<file path="config.mk">
export PLATFORM = ihp-sg13g2
export DESIGN_NAME = hall_call_dispatcher
export DESIGN_NICKNAME = d
export VERILOG_FILES = /design/src/rtl/hall_call_dispatcher_pkg.sv /design/src/rtl/hall_req_fifo.sv /design/src/rtl/hall_call_dispatcher.sv
export SDC_FILE = /design/constraint.sdc
export NUM_CORES = 1
export LEC_CHECK = 0
export BUFFER_PORTS_ARGS = -buffer_cell sg13g2_buf_2
export CORE_MARGIN = 25
export CORE_UTILIZATION = 50
export CTS_BUF_LIST = sg13g2_buf_16
export DETAILED_ROUTE_END_ITERATION = 10
export PLACE_DENSITY_LB_ADDON = 0.3
export SKIP_CTS_REPAIR_TIMING = 1
export SYNTH_ARGS = -nofsm -noshare
export SYNTH_HDL_FRONTEND = slang
export SYNTH_HIERARCHICAL = 1
export SYNTH_SLANG_ARGS = --single-unit
export TNS_END_PERCENT = 1
</file>
<file path="constraint.sdc">
create_clock -name clk -period 4.11 [get_ports clk]
set_input_delay 0.411 -clock clk [delete_from_list [all_inputs] [get_ports clk]]
set_output_delay 0.411 -clock clk [all_outputs]
set_load 0.01 [all_outputs]
</file>
<file path="src/rtl/hall_call_dispatcher_pkg.sv">
// ============================================================================
// dispatch_pkg : shared types and cost helper for the hall-call dispatcher
// Revision     : 1.0
// ============================================================================
`default_nettype none

package dispatch_pkg;

  // Widest floor index the request record can carry.
  localparam int FLOOR_W_MAX = 8;

  typedef enum logic {
    DIR_DOWN = 1'b0,
    DIR_UP   = 1'b1
  } dir_e;

  typedef struct packed {
    logic [FLOOR_W_MAX-1:0] floor;
    dir_e                   dir;
  } hall_req_t;

  typedef enum logic [1:0] {
    IDLE   = 2'd0,
    SELECT = 2'd1,
    ISSUE  = 2'd2
  } disp_state_e;

  function automatic logic [FLOOR_W_MAX:0] floor_cost(input logic [FLOOR_W_MAX-1:0] a,
                                                      input logic [FLOOR_W_MAX-1:0] b);
    return (a >= b) ? {1'b0, a - b} : {1'b0, b - a};
  endfunction

endpackage

`default_nettype wire

</file>
<file path="src/rtl/hall_req_fifo.sv">
// ============================================================================
// hall_req_fifo : synchronous FIFO of hall requests with full/empty flags
// Revision      : 1.0
// ============================================================================
`default_nettype none

module hall_req_fifo
  import dispatch_pkg::*;
#(
  parameter int DEPTH = 16
) (
  input  logic      clk,
  input  logic      reset,
  input  logic      push,
  input  hall_req_t push_data,
  input  logic      pop,
  output hall_req_t head,
  output logic      full,
  output logic      empty
);

  localparam int AW = $clog2(DEPTH);

  hall_req_t      mem_q [DEPTH];
  logic [AW:0]    wr_ptr_q, wr_ptr_d;
  logic [AW:0]    rd_ptr_q, rd_ptr_d;
  logic           do_push, do_pop;

  // Extra pointer bit distinguishes full from empty.
  assign empty   = (wr_ptr_q == rd_ptr_q);
  assign full    = (wr_ptr_q[AW] != rd_ptr_q[AW]) && (wr_ptr_q[AW-1:0] == rd_ptr_q[AW-1:0]);
  assign do_pop  = pop && !empty;
  assign do_push = push && (!full || do_pop);
  assign head    = mem_q[rd_ptr_q[AW-1:0]];

  always_comb begin
    wr_ptr_d = wr_ptr_q + {{AW{1'b0}}, do_push};
    rd_ptr_d = rd_ptr_q + {{AW{1'b0}}, do_pop};
  end

  always_ff @(posedge clk or posedge reset) begin
    if (reset) begin
      wr_ptr_q <= '0;
      rd_ptr_q <= '0;
    end else begin
      wr_ptr_q <= wr_ptr_d;
      rd_ptr_q <= rd_ptr_d;
    end
  end

  always_ff @(posedge clk) begin
    if (do_push) begin
      mem_q[wr_ptr_q[AW-1:0]] <= push_data;
    end
  end

endmodule

`default_nettype wire

</file>
<file path="src/rtl/hall_call_dispatcher.sv">
// ============================================================================
// hall_call_dispatcher : merges, queues and issues hall calls to the best car
// Option macro         : DISPATCH_STATS_EN adds per-car assignment counters
// Revision             : 1.0
// ============================================================================
`default_nettype none

module hall_call_dispatcher
  import dispatch_pkg::*;
#(
  parameter  int NUM_FLOORS  = 8,
  parameter  int NUM_ELEV    = 2,
  parameter  int QUEUE_DEPTH = 16,
  localparam int FW          = (NUM_FLOORS > 2) ? $clog2(NUM_FLOORS) : 1,
  localparam int EW          = (NUM_ELEV > 1) ? $clog2(NUM_ELEV) : 1
) (
  input  logic                         clk,
  input  logic                         reset,
  input  logic                         request,
  input  logic [FW-1:0]                request_floor,
  input  logic                         request_dir,
  output logic                         request_ready,
  input  logic [NUM_ELEV-1:0][FW-1:0]  elev_floor,
  input  logic [NUM_ELEV-1:0]          elev_dir,
  input  logic [NUM_ELEV-1:0]          elev_idle,
  output logic                         assign_valid,
  output logic [EW-1:0]                assign_elev,
  output logic [FW-1:0]                assign_floor,
  output logic                         assign_dir,
  input  logic                         assign_ready,
`ifdef DISPATCH_STATS_EN
  output logic [NUM_ELEV-1:0][15:0]    assign_count,
`endif
  output logic                         illegal_req
);

  localparam logic [1:0] ST_IDLE   = IDLE;
  localparam logic [1:0] ST_SELECT = SELECT;
  localparam logic [1:0] ST_ISSUE  = ISSUE;

  logic [1:0]            state_q, state_d;
  logic [EW-1:0]         assign_elev_q, assign_elev_d;
  logic [FW-1:0]         assign_floor_q, assign_floor_d;
  logic                  assign_dir_q, assign_dir_d;
  logic                  illegal_q, illegal_d;
  logic [NUM_FLOORS-1:0] pend_up_q, pend_up_d;
  logic [NUM_FLOORS-1:0] pend_dn_q, pend_dn_d;

  logic      fifo_full, fifo_empty;
  logic      accept, handshake, legal, dup, push;
  hall_req_t push_req, head;
  logic      head_ok;

  logic [NUM_ELEV-1:0]       elig;
  logic [NUM_ELEV-1:0][FW:0] cost;
  logic                      found;
  logic [EW-1:0]             best_idx;
  logic [FW:0]               best_cost;

  assign request_ready = !fifo_full;
  assign accept        = request && request_ready;
  assign assign_valid  = (state_q == ST_ISSUE);
  assign handshake     = assign_valid && assign_ready;
  assign assign_elev   = assign_elev_q;
  assign assign_floor  = assign_floor_q;
  assign assign_dir    = assign_dir_q;
  assign illegal_req   = illegal_q;

  always_comb begin
    push_req       = '0;
    push_req.floor = FLOOR_W_MAX'(request_floor);
    push_req.dir   = dir_e'(request_dir);
  end

  always_comb begin
    legal = ({1'b0, request_floor} < (FW+1)'(NUM_FLOORS));
    if (request_dir && (request_floor == FW'(NUM_FLOORS - 1))) legal = 1'b0;
    if (!request_dir && (request_floor == '0)) legal = 1'b0;
  end

  // A bit being cleared by this cycle's handshake no longer counts as pending.
  always_comb begin
    dup = 1'b0;
    if (legal) dup = request_dir ? pend_up_q[request_floor] : pend_dn_q[request_floor];
    if (handshake && (assign_floor_q == request_floor) && (assign_dir_q == request_dir)) dup = 1'b0;
  end

  assign push      = accept && legal && !dup;
  assign illegal_d = accept && !legal;

  always_comb begin
    pend_up_d = pend_up_q;
    pend_dn_d = pend_dn_q;
    if (handshake) begin
      if (assign_dir_q) pend_up_d[assign_floor_q] = 1'b0;
      else              pend_dn_d[assign_floor_q] = 1'b0;
    end
    if (push) begin
      if (request_dir) pend_up_d[request_floor] = 1'b1;
      else             pend_dn_d[request_floor] = 1'b1;
    end
  end

  hall_req_fifo #(
    .DEPTH (QUEUE_DEPTH)
  ) u_fifo (
    .clk       (clk),
    .reset     (reset),
    .push      (push),
    .push_data (push_req),
    .pop       (handshake),
    .head      (head),
    .full      (fifo_full),
    .empty     (fifo_empty)
  );

  assign head_ok = ({1'b0, head.floor} < (FLOOR_W_MAX+1)'(NUM_FLOORS));

  for (genvar e = 0; e < NUM_ELEV; e++) begin : g_car
    logic [FLOOR_W_MAX-1:0] car_floor;
    assign car_floor = FLOOR_W_MAX'(elev_floor[e]);
    assign elig[e]   = elev_idle[e]
                    || ((head.dir == DIR_UP)   &&  elev_dir[e] && (car_floor <= head.floor))
                    || ((head.dir == DIR_DOWN) && !elev_dir[e] && (car_floor >= head.floor));
    assign cost[e]   = (FW+1)'(floor_cost(car_floor, head.floor));
  end

  // Strict less-than keeps the lowest index on equal cost.
  always_comb begin
    found     = 1'b0;
    best_idx  = '0;
    best_cost = '1;
    for (int e = 0; e < NUM_ELEV; e++) begin
      if (elig[e] && (!found || (cost[e] < best_cost))) begin
        found     = 1'b1;
        best_idx  = EW'(e);
        best_cost = cost[e];
      end
    end
  end

  always_comb begin
    state_d        = state_q;
    assign_elev_d  = assign_elev_q;
    assign_floor_d = assign_floor_q;
    assign_dir_d   = assign_dir_q;
    case (state_q)
      ST_IDLE: begin
        if (!fifo_empty) state_d = ST_SELECT;
      end
      ST_SELECT: begin
        if (found && head_ok) begin
          state_d        = ST_ISSUE;
          assign_elev_d  = best_idx;
          assign_floor_d = head.floor[FW-1:0];
          assign_dir_d   = head.dir;
        end else begin
          state_d = ST_IDLE;
        end
      end
      ST_ISSUE: begin
        if (assign_ready) state_d = ST_IDLE;
      end
      default: state_d = ST_IDLE;
    endcase
  end

  always_ff @(posedge clk or posedge reset) begin
    if (reset) begin
      state_q        <= ST_IDLE;
      assign_elev_q  <= '0;
      assign_floor_q <= '0;
      assign_dir_q   <= 1'b0;
      illegal_q      <= 1'b0;
      pend_up_q      <= '0;
      pend_dn_q      <= '0;
    end else begin
      state_q        <= state_d;
      assign_elev_q  <= assign_elev_d;
      assign_floor_q <= assign_floor_d;
      assign_dir_q   <= assign_dir_d;
      illegal_q      <= illegal_d;
      pend_up_q      <= pend_up_d;
      pend_dn_q      <= pend_dn_d;
    end
  end

`ifdef DISPATCH_STATS_EN
  logic [NUM_ELEV-1:0][15:0] count_q, count_d;

  always_comb begin
    count_d = count_q;
    if (handshake && (count_q[assign_elev_q] != 16'hFFFF)) begin
      count_d[assign_elev_q] = count_q[assign_elev_q] + 16'd1;
    end
  end

  always_ff @(posedge clk or posedge reset) begin
    if (reset) count_q <= '0;
    else       count_q <= count_d;
  end

  assign assign_count = count_q;
`endif

endmodule

`default_nettype wire

</file>
==> key figures, run 1 <==
STA
  • Fin crit share: 0.7427
  • Clk_skew: a little under 7 ps
  • Slew headroom: 0.8329
  • Setup violations, final: 0
  • Fin. max-slew vios: 0
  • Post-layout min period: just over 3000 ps
  • Max Freq: about 330 MHz
  • Final Hold Viols: 0
  • Max-fanout violation count: 1
  • Worst Tran Pin Value: 419.0 ps
  • RSZ-0062 raised after global routing: no
  • Setup TNS: 0 ps
  • Final WS setup: 1057 ps

Cells and area
  • Fillers: 1586
  • Area growth from synthesis to layout: 19.19%
  • Sequential cell area: between 8000 and 9000 µm²
  • Share of cells above drive strength 1: 0.09340
  • Final nets: ~1000
  • Final core area utilization: 0.6069
  • Multi-input gate area: between 7000 and 8000 µm²
  • Ant diodes: 0

Logic synthesis
  • Top-area cell type share of the netlist area: 0.5148
  • Post-Syn Area: between 15000 and 20000 µm²
  • Post-synth top area cell: dfrbpq_1
  • Synthesis Warnings: 4
  • Seq/Total Area, Yosys: 0.5148
  • Most frequent cell after synthesis: dfrbpq_1
  • Commonest cells post-synth: dfrbpq_1 (178), mux2_1 (152), mux4_1 (40)
  • Cell variety after synth: 38
  • Main synth FF type: dfrbpq_1
  • Top cells by area, synth: dfrbpq_1 (51%), mux2_1 (16%), mux4_1 (9.0%)
  • #FFs+latches synth: roughly 180
  • Cells after synthesis: between 700 and 800
  • Post-Syn Area per Cell: ~22 µm²

Global routing
  • Initial antenna violation count: 0
  • First-pass GRT wire length: approximately 44000 µm
  • Global-route usage over all layers: 0.06987
  • Pin count of the biggest net entering global routing: 17
  • Gr ovfl total: 0
  • Number of global-route vias before repair: between 6k and 7k

Route
  • Wire length on Metal4: approximately 470 µm
  • Pre-antenna DRT Iters: 4
  • Routed WL: between 20000 and 30000 µm
  • DRC: 0
  • Antenna violation net count after detailed routing: 0
  • Routed Metal3 length: approximately 12000 µm
  • DR vias: a little over 6k
  • Metal2 Wirelength: ~15000 µm
  • Routed vias/inst: around 6.2
  • Average wire per standard cell: about 29 µm
  • Initial DRC count: about 300

Power and ir drop
  • Total design power: between 0.008 and 0.009 W
  • Power Density: 403.3 nW/µm²
  • NetSw: roughly 0.0019 W
  • Combinational share of power: 0.262
  • Sw frac: 0.2336
  • Lkg Pwr: 969.6 nW
  • Sequential power share: 0.445
  • Clk network pwr share: 0.293
  • Max VDD drop: ~3.6 mV
  • Int Power: slightly above 0.006 W

Floorplanning
  • Well Taps: 0
  • Die Width: approximately 230 µm
  • Boundary pin count: 26
  • Core area: between 30000 and 40000 µm²
  • Initial Util: 0.5092
  • Die area: ~55000 µm²
  • Num rows: 48
  • Die Y: approximately 230 µm

Placed design
  • Hpwl dp: approximately 20000 µm
  • Gpl congestion: just over 0.5
  • PortBufs: 25
  • Place WS: roughly 1100 ps

Run
  • MaxCap Viol Count: 0

Clocking
  • Clock Latency Late Sink: approximately 290 ps
  • CTS root buf: buf_16
  • Clock transition at path regs: 20 ps
  • Total CTS buffers: just under 50
  • Clk buf depth: 3
  • Clock sinks: approximately 180
  • CTS tree: built
  • Depth of the CTS H-tree: 5

Critical path
  • Startpoint types: flop
  • Required @ worst endpoint: approximately 4300 ps
  • Maximum net fanout on the critical path: 8
  • Worst Path Arrival: 3210 ps
  • WS Path Type: reg2reg
  • Worst setup EP type: flop

Outcome
  • Violated checks: fanout limit
  • Outcome: finished with violations

Hold path
  • Worst hold path class: reg2reg
## stage by stage
step,cells,hold WS [ps],area (µm²)
2_1_floorplan,902,240.7,18010
3_3_place_gp,922,261.3,17890
3_5_place_dp,922,262.2,17890
4_1_cts,985,267.5,20190
5_1_grt,985,280.7,20190
6_report,985,265.9,20190
## cell type report
class / instances / area share
clock inverters: 14 / 0.003774
clock buffers: 49 / 0.1101
inverters: 19 / 0.005122
tie cells: 149 / 0.05356
multi-input cells: 485 / 0.3606
repair buffers: 91 / 0.03496
flip-flops and latches: 178 / 0.4319
## critical path: stages, from the launching register on
cell and delay, ps:
dfrbpq_1 300, buf_1 270, buf_1 340, mux4_1 310, a22oi_1 150, nand2_1 270, buf_1 190, nand2b_1 150
a221oi_1 120, nor4_2 210, a221oi_1 140, or4_1 240, o21ai_1 50, a21oi_1 90, nor3_2 90
## worst paths after layout
check | startpoint | endpoint | slack, ps | cells after the start
setup / recovery | u_fifo/rd_ptr_q[2] | assign_elev | 1060 | 14
hold / removal | state_q[1] | state_q[0] | 270 | 1
setup reg to reg | u_fifo/rd_ptr_q[2] | assign_elev | 1060 | 14
min in group asynchronous | reset | u_fifo/wr_ptr_q[4] | 490 | 2
max in group asynchronous | reset | u_fifo/wr_ptr_q[3] | 3410 | 3
hold reg to reg | state_q[1] | state_q[0] | 270 | 1
## power by group through the flow
stage | combinational [W] | sequential [W] | clock, W
2_1_floorplan | 0.00186 | 0.00352 | 0
3_3_place_gp | 0.00208 | 0.00363 | 0
3_5_place_dp | 0.00210 | 0.00364 | 0
4_1_cts | 0.00212 | 0.00363 | 0.00240
5_1_grt | 0.00230 | 0.00368 | 0.00248
6_report | 0.00213 | 0.00362 | 0.00239
## sequential cells by signal, summed over array words and instances (netlist names)
register / cells
illegal_req: 1
assign_floor: 3
assign_elev: 1
pend_dn_q: 8
assign_dir: 1
u_fifo/wr_ptr_q: 5
u_fifo/rd_ptr_q: 5
state_q: 2
pend_up_q: 8
u_fifo/mem_q: 144
## cells by family (layout without fill, tap and decap cells)
| logic type | Yosys count | after routing | share of synthesized area |
|---|---|---|---|
| buffers and inverters | 90 | 173 | 0.05452 |
| flip-flops | 178 | 178 | 0.5148 |
| XOR/XNOR | 20 | 20 | 0.01714 |
| multiplexers | 193 | 193 | 0.2540 |
| AO/OA/AOI/OAI | 118 | 118 | 0.07301 |
| AND/OR/NAND/NOR | 154 | 154 | 0.08569 |
| other | 2 | 149 | 0.0008569 |
## placed cells by master, fill, tap and decap left out, types with 10 or more instances in the layout
cell	count
nor2_1	16
xor2_1	18
a21oi_1	31
tiehi	144
nand2_1	26
nand3_1	20
a22oi_1	21
a21oi_2	12
a21o_1	10
o21ai_1	39
buf_1	66
dfrbpq_1	178
inv_1	33
nor3_1	10
nor2b_1	19
mux2_1	152
nand2b_1	20
mux4_1	40
buf_16	49
buf_2	25
## layer usage
metal | track usage | share of wire | vias to the layer above
Metal1 | - | - | 3214
Metal2 | 0.1756 | 0.54 | 2819
Metal3 | 0.1107 | 0.44 | 90
Metal4 | 0 | 0.017 | 0
Metal5 | 0 | 0 | -
Power figures use the tool's default switching activity.
==> run 2, diff against run 1 <==
- ABC_AREA: not set -> 1
- clock period: 4.11 -> 2.5 ns (I/O delays scaled with it)
==> key figures, run 2 <==
Logic synthesis
  • Synthesis Warnings: 4
  • Top-area cell type share of the netlist area: 0.4858
  • #FFs+latches synth: between 150 and 200
  • Mux contribution to synthesized area: 0.001011
  • Post-synth top area cell: dfrbpq_1
  • Post-Syn Area per Cell: 13.96 µm²
  • Seq/Total Area, Yosys: 0.4858
  • Post-Syn Area: ~18000 µm²
  • Largest family of logic cells by synthesized area: simple AND/OR/NAND/NOR gates
  • Top cells by area, synth: dfrbpq_1 (49%), nand2_1 (15%), nand3_1 (12%)
  • Most frequent cell after synthesis: nand2_1
  • Post-synthesis simple-gate area fraction: 0.3515
  • Main synth FF type: dfrbpq_1
  • Cells after synthesis: between 1k and 1.5k
  • Commonest cells post-synth: nand2_1 (380), nand3_1 (246), dfrbpq_1 (178)
  • Cell variety after synth: 33
  • Xor and xnor area share after synthesis: 0.01132
  • Compound-Gate Fraction of Synth Area: 0.07176

Clocking
  • Clock Latency Late Sink: between 200 and 300 ps
  • Clock transition at path regs: ~20 ps
  • Clock sinks: 178
  • Total CTS buffers: between 40 and 50
  • CTS root buf: buf_16
  • CTS tree: built
  • Clk buf depth: 3
  • Depth of the CTS H-tree: 5

Critical path
  • Crit path buffers/inverters: 3
  • Required @ worst endpoint: ~2700 ps
  • CP max stage delay: 240 ps
  • Reg-to-reg slack, setup: 240 ps
  • Crit path cell chain: inv_2 > buf_2 > buf_2 > nand2b_1 > nand3_1 > nand3_1 > nand3_1 > nand2_1 > nor2_2 > nand2_2 > nor2_2 > nand3_1 > nand2_2 > a21oi_1 > nor2b_1 > nand2_2 > nand2_2 > mux2_1
  • Maximum net fanout on the critical path: 8
  • CP top delay family: simple AND/OR/NAND/NOR gates
  • Worst Path Arrival: roughly 2400 ps
  • Worst setup EP type: flop
  • CP max stage cell: dfrbpq_1
  • Startpoint types: flop
  • WS Path Type: reg2reg

Floorplanning
  • Well Taps: 0
  • Boundary pin count: 26
  • Num rows: 49
  • Die Width: between 200 and 250 µm
  • Core area: about 35000 µm²
  • Initial Util: 0.5137
  • Die area: 57350 µm²
  • Die Y: roughly 240 µm

STA
  • Final WS setup: 236.7 ps
  • Max Freq: ~440 MHz
  • Setup TNS: 0 ps
  • RSZ-0062 raised after global routing: no
  • Worst Tran Pin Value: ~300 ps
  • Clk_skew: 6.243 ps
  • Fin. max-slew vios: 0
  • Slew headroom: 0.8792
  • Final Hold Viols: 0
  • Fin crit share: 0.9053
  • Post-layout min period: between 2000 and 2500 ps
  • Max-fanout violation count: 1
  • Setup violations, final: 0

Route
  • Antenna violation net count after detailed routing: 0
  • DR vias: 9121
  • Average wire per standard cell: ~23 µm
  • Pre-antenna DRT Iters: 5
  • Initial DRC count: approximately 670
  • Routed WL: 36470 µm
  • DRC: 0
  • Routed vias/inst: slightly below 6

Cells and area
  • Area growth from synthesis to layout: 21.21%
  • Share of cells above drive strength 1: 0.08333
  • Commonest non-fill, non-tap cell in the layout: nand2_1
  • Largest register FFs: 144
  • Sequential cell area: about 8700 µm²
  • Commonest cells after routing, fill and taps aside: nand2_1 (379), nand3_1 (246), dfrbpq_1 (178), tiehi (144), buf_1 (121)
  • Ant diodes: 0
  • Final core area utilization: 0.6227
  • Final nets: between 1.5k and 2k
  • Fillers: between 1.5k and 2k
  • Cell Count, Final, Fillers Out: around 1.6k
  • Multi-input gate area: around 7800 µm²

Global routing
  • Pin count of the biggest net entering global routing: 17
  • Initial antenna violation count: 0
  • First-pass GRT wire length: ~58000 µm
  • Number of global-route vias before repair: just over 9k
  • Gr ovfl total: 0
  • Global-route usage over all layers: 0.08490

Hold path
  • Worst hold path class: in2reg

Placed design
  • Place WS: slightly above 200 ps
  • Cells after DPL: between 1.5k and 2k
  • Hpwl dp: 26850 µm
  • PortBufs: 25
  • Gpl congestion: 0.5200

Run
  • MaxCap Viol Count: 0

Power and ir drop
  • Max VDD drop: ~17 mV
  • Power Density: a little over 600 nW/µm²
  • Lkg Pwr: 948.0 nW

Outcome
  • Outcome: finished with violations
  • Violated checks: fanout limit
-- run 2: cell count changes after synthesis, sizes merged, moves of 15 or more --
cell / previous run / this run
a22oi: 21 / 3
inv: 19 / 98
mux4: 40 / 0
xor2: 18 / 3
mux2: 153 / 1
nand3: 20 / 246
nand2: 26 / 398
nand2b: 21 / 54
buf: 71 / 88
o21ai: 39 / 75
-- run 2: area by class of cell --
| class | count | share of cell area |
|---|---|---|
| sequential | 178 | 0.4008 |
| tie | 149 | 0.04970 |
| inverter | 98 | 0.02535 |
| timing repair buffer | 164 | 0.05896 |
| clock buffer | 49 | 0.1022 |
| clock inverter | 14 | 0.003503 |
| multi-input combinational | 920 | 0.3595 |
-- run 2: worst min-delay path, cell delays in order --
cell    delay, ps
buf_2          60
inv_1          30
nor3_1         40
-- run 2: cell families (layout without fill, tap and decap cells) --
group	after synthesis	after routing
xor gates and xnor gates	14	14
buffers and inverters	186	325
and+or+nand+nor	766	766
AOI/OAI and AO/OA	139	139
other	2	149
muxes	1	1
DFF	178	178
-- run 2: through the flow --
stage / cell area [µm²] / hold slack [ps] / power, W
6_report: 21760 / 128.5 / 0.01319
3_3_place_gp: 19440 / 265.4 / 0.009067
4_1_cts: 21740 / 98.82 / 0.01316
2_1_floorplan: 19020 / 244.1 / 0.008243
5_1_grt: 21760 / 106.1 / 0.01387
3_5_place_dp: 19440 / 269.7 / 0.009163
-- run 2: per-layer routing --
layer,up-vias,global-route usage,routed length (µm)
Metal4,2,0.002330,1606
Metal1,4729,-,-
Metal3,244,0.1354,16200
Metal2,4146,0.2097,18650
Metal5,-,0,4
-- run 2: power by group --
part / total [W] / internal [W] / switching (W)
clock network: 0.00395 / 0.00285 / 0.00110
registers: 0.00584 / 0.00540 / 0.000445
logic: 0.00340 / 0.00125 / 0.00215
-- run 2: worst paths after layout --
path,start,endpoint,depth (start not counted)
min in group asynchronous,reset,assign_elev,2
setup reg to reg,u_fifo/rd_ptr_q[2],assign_dir,18
max in group asynchronous,reset,pend_up_q[3],4
setup / recovery,u_fifo/rd_ptr_q[2],assign_dir,18
hold / removal,request,illegal_req,3
hold reg to reg,pend_dn_q[0],pend_dn_q[0],2
==> run 3, diff against run 2 <==
- BUFFER_PORTS_ARGS: -buffer_cell sg13g2_buf_2 -> not set
- CORE_UTILIZATION: 50 -> 60
- DONT_BUFFER_PORTS: not set -> 1
==> key figures, run 3 (same netlist as run 2, synthesis figures left out) <==
STA
  • Clk_skew: 6.033 ps
  • Max-fanout violation count: 1
  • Fin crit share: 0.9079
  • Post-layout min period: 2270 ps
  • Setup TNS: 0 ps
  • RSZ-0062 raised after global routing: no
  • Setup violations, final: 0
  • Final WS setup: between 200 and 250 ps
  • Max Freq: roughly 440 MHz
  • Slew headroom: 0.8760
  • Fin. max-slew vios: 0
  • Worst Tran Pin Value: between 300 and 400 ps
  • Final Hold Viols: 0

Clocking
  • Clock Latency Late Sink: around 290 ps
  • Clock sinks: 178
  • Total CTS buffers: just under 50
  • Clock transition at path regs: about 20 ps
  • Clk buf depth: 3
  • CTS tree: built
  • Depth of the CTS H-tree: 5
  • CTS root buf: buf_16

Route
  • Metal2 Wirelength: 19470 µm
  • Pre-antenna DRT Iters: 5
  • Routed Metal3 length: between 15000 and 20000 µm
  • Initial DRC count: 625
  • Routed WL: ~38000 µm
  • DR vias: approximately 9k
  • Average wire per standard cell: around 25 µm
  • Top Metal Used: Metal5
  • Antenna violation net count after detailed routing: 0
  • Routed vias/inst: 6.020
  • Wire length on Metal4: about 2200 µm
  • DRC: 0

Critical path
  • CP startpoint: state_q[1]
  • Startpoint types: flop
  • Crit Reg-Reg Startpoint: state_q[1]
  • Worst setup EP type: flop
  • Required @ worst endpoint: between 2000 and 3000 ps
  • Worst Path Arrival: 2430 ps
  • Maximum net fanout on the critical path: 8
  • R2R depth: 14
  • Reg-to-reg slack, setup: between 200 and 250 ps
  • RR Endpoint: u_fifo/mem_q[15][6]
  • WS Path Type: reg2reg

Hold path
  • Worst hold path class: in2reg
  • Hold Startpoint: request
  • Hold Path Cell Cnt: 2
  • Hold EP: illegal_req

Floorplanning
  • Boundary pin count: 26
  • Well Taps: 0
  • Core area: between 20000 and 30000 µm²
  • Die Width: approximately 220 µm
  • Initial Util: 0.6124
  • Num rows: 45
  • Die area: roughly 50000 µm²
  • Die Y: 223.0 µm

Cells and area
  • Multi-input gate area: between 7000 and 8000 µm²
  • Largest register FFs: 144
  • Area growth from synthesis to layout: 19.25%
  • Commonest cells after routing, fill and taps aside: nand2_1 (377), nand3_1 (246), dfrbpq_1 (177), tiehi (144), inv_1 (106)
  • Sequential cell area: ~8700 µm²
  • Share of cells above drive strength 1: 0.07274
  • Commonest non-fill, non-tap cell in the layout: nand2_1
  • Cell Count, Final, Fillers Out: 1526
  • Ant diodes: 0
  • Final nets: 1532
  • Design area: between 20000 and 25000 µm²
  • Fillers: about 1.3k

Power and ir drop
  • Total design power: 0.01324 W
  • Max VDD drop: around 26 mV
  • Power Density: between 600 and 700 nW/µm²
  • Lkg Pwr: around 630 nW

Outcome
  • Violated checks: fanout limit
  • Outcome: finished with violations

Global routing
  • Pin count of the biggest net entering global routing: 27
  • Initial antenna violation count: 0
  • First-pass GRT wire length: about 60000 µm
  • Number of global-route vias before repair: about 8.9k
  • Global-route usage over all layers: 0.1038
  • Gr ovfl total: 0

Run
  • MaxCap Viol Count: 0

Placed design
  • Gpl congestion: roughly 0.48
  • Cells after DPL: around 1.5k
  • Placed inst area: 19060 µm²
  • Place WS: 145.3 ps
  • Hpwl dp: between 20000 and 30000 µm
  • PortBufs: 0
[run 3: changes by cell type in the layout (fill, tap and decap cells not counted)]
cell	before	now
dfrbpq_2	0	1
dfrbpq_1	178	177
buf_1	121	96
nand2_1	379	377
nand2_2	19	21
buf_8	1	2
buf_2	42	20
inv_1	104	106
inv_2	7	5
[run 3: worst max-delay path, cell delays in order (launching register included)]
cell and delay, ps:
dfrbpq_1 200, nor2b_1 180, nand2_2 130, nor3_1 120
nand3_1 130, nand3_1 90, nand2_2 140, inv_1 110
nand3_1 220, nor2_1 130, buf_1 190, nand2_1 250
buf_2 160, nand2_1 40, nand2_1 60
[run 3: worst max path at each step]
stage | endpoint | slack [ps] | depth (start not counted)
6_report | u_fifo/mem_q[15][6] | 230 | 14
4_1_cts | assign_elev | 130 | 23
2_1_floorplan | assign_dir | 640 | 18
3_3_place_gp | assign_elev | 320 | 23
3_5_place_dp | assign_elev | 150 | 23
5_1_grt | assign_elev | 10 | 24
[run 3: final cells by class]
type	instances	share of cell area
Clock buffer	49	0.1038
Tie cell	149	0.05052
Clock inverter	14	0.003560
Timing Repair Buffer	118	0.04323
Inverter	98	0.02560
Sequential cell	178	0.4075
Multi-Input combinational cell	920	0.3658
[run 3: power by group]
group | total [W] | switching (W) | internal, W
Clock | 0.00397 | 0.00111 | 0.00285
Sequential | 0.00586 | 0.000461 | 0.00540
Combinational | 0.00341 | 0.00218 | 0.00123
[run 3: routing by layer]
metal,global-route usage,vias to the layer above
Metal3,0.1541,395
Metal2,0.2730,4143
Metal1,-,4640
Metal4,0.001253,8
Metal5,0,-
[run 3: per-stage QoR]
step,hold slack (ps),util
finish,55.47,0.7302
global route,36.21,0.7302
CTS,30.29,0.7288
detailed placement,259.7,0.6503
global placement,259.6,0.6503
floorplan,244.1,-
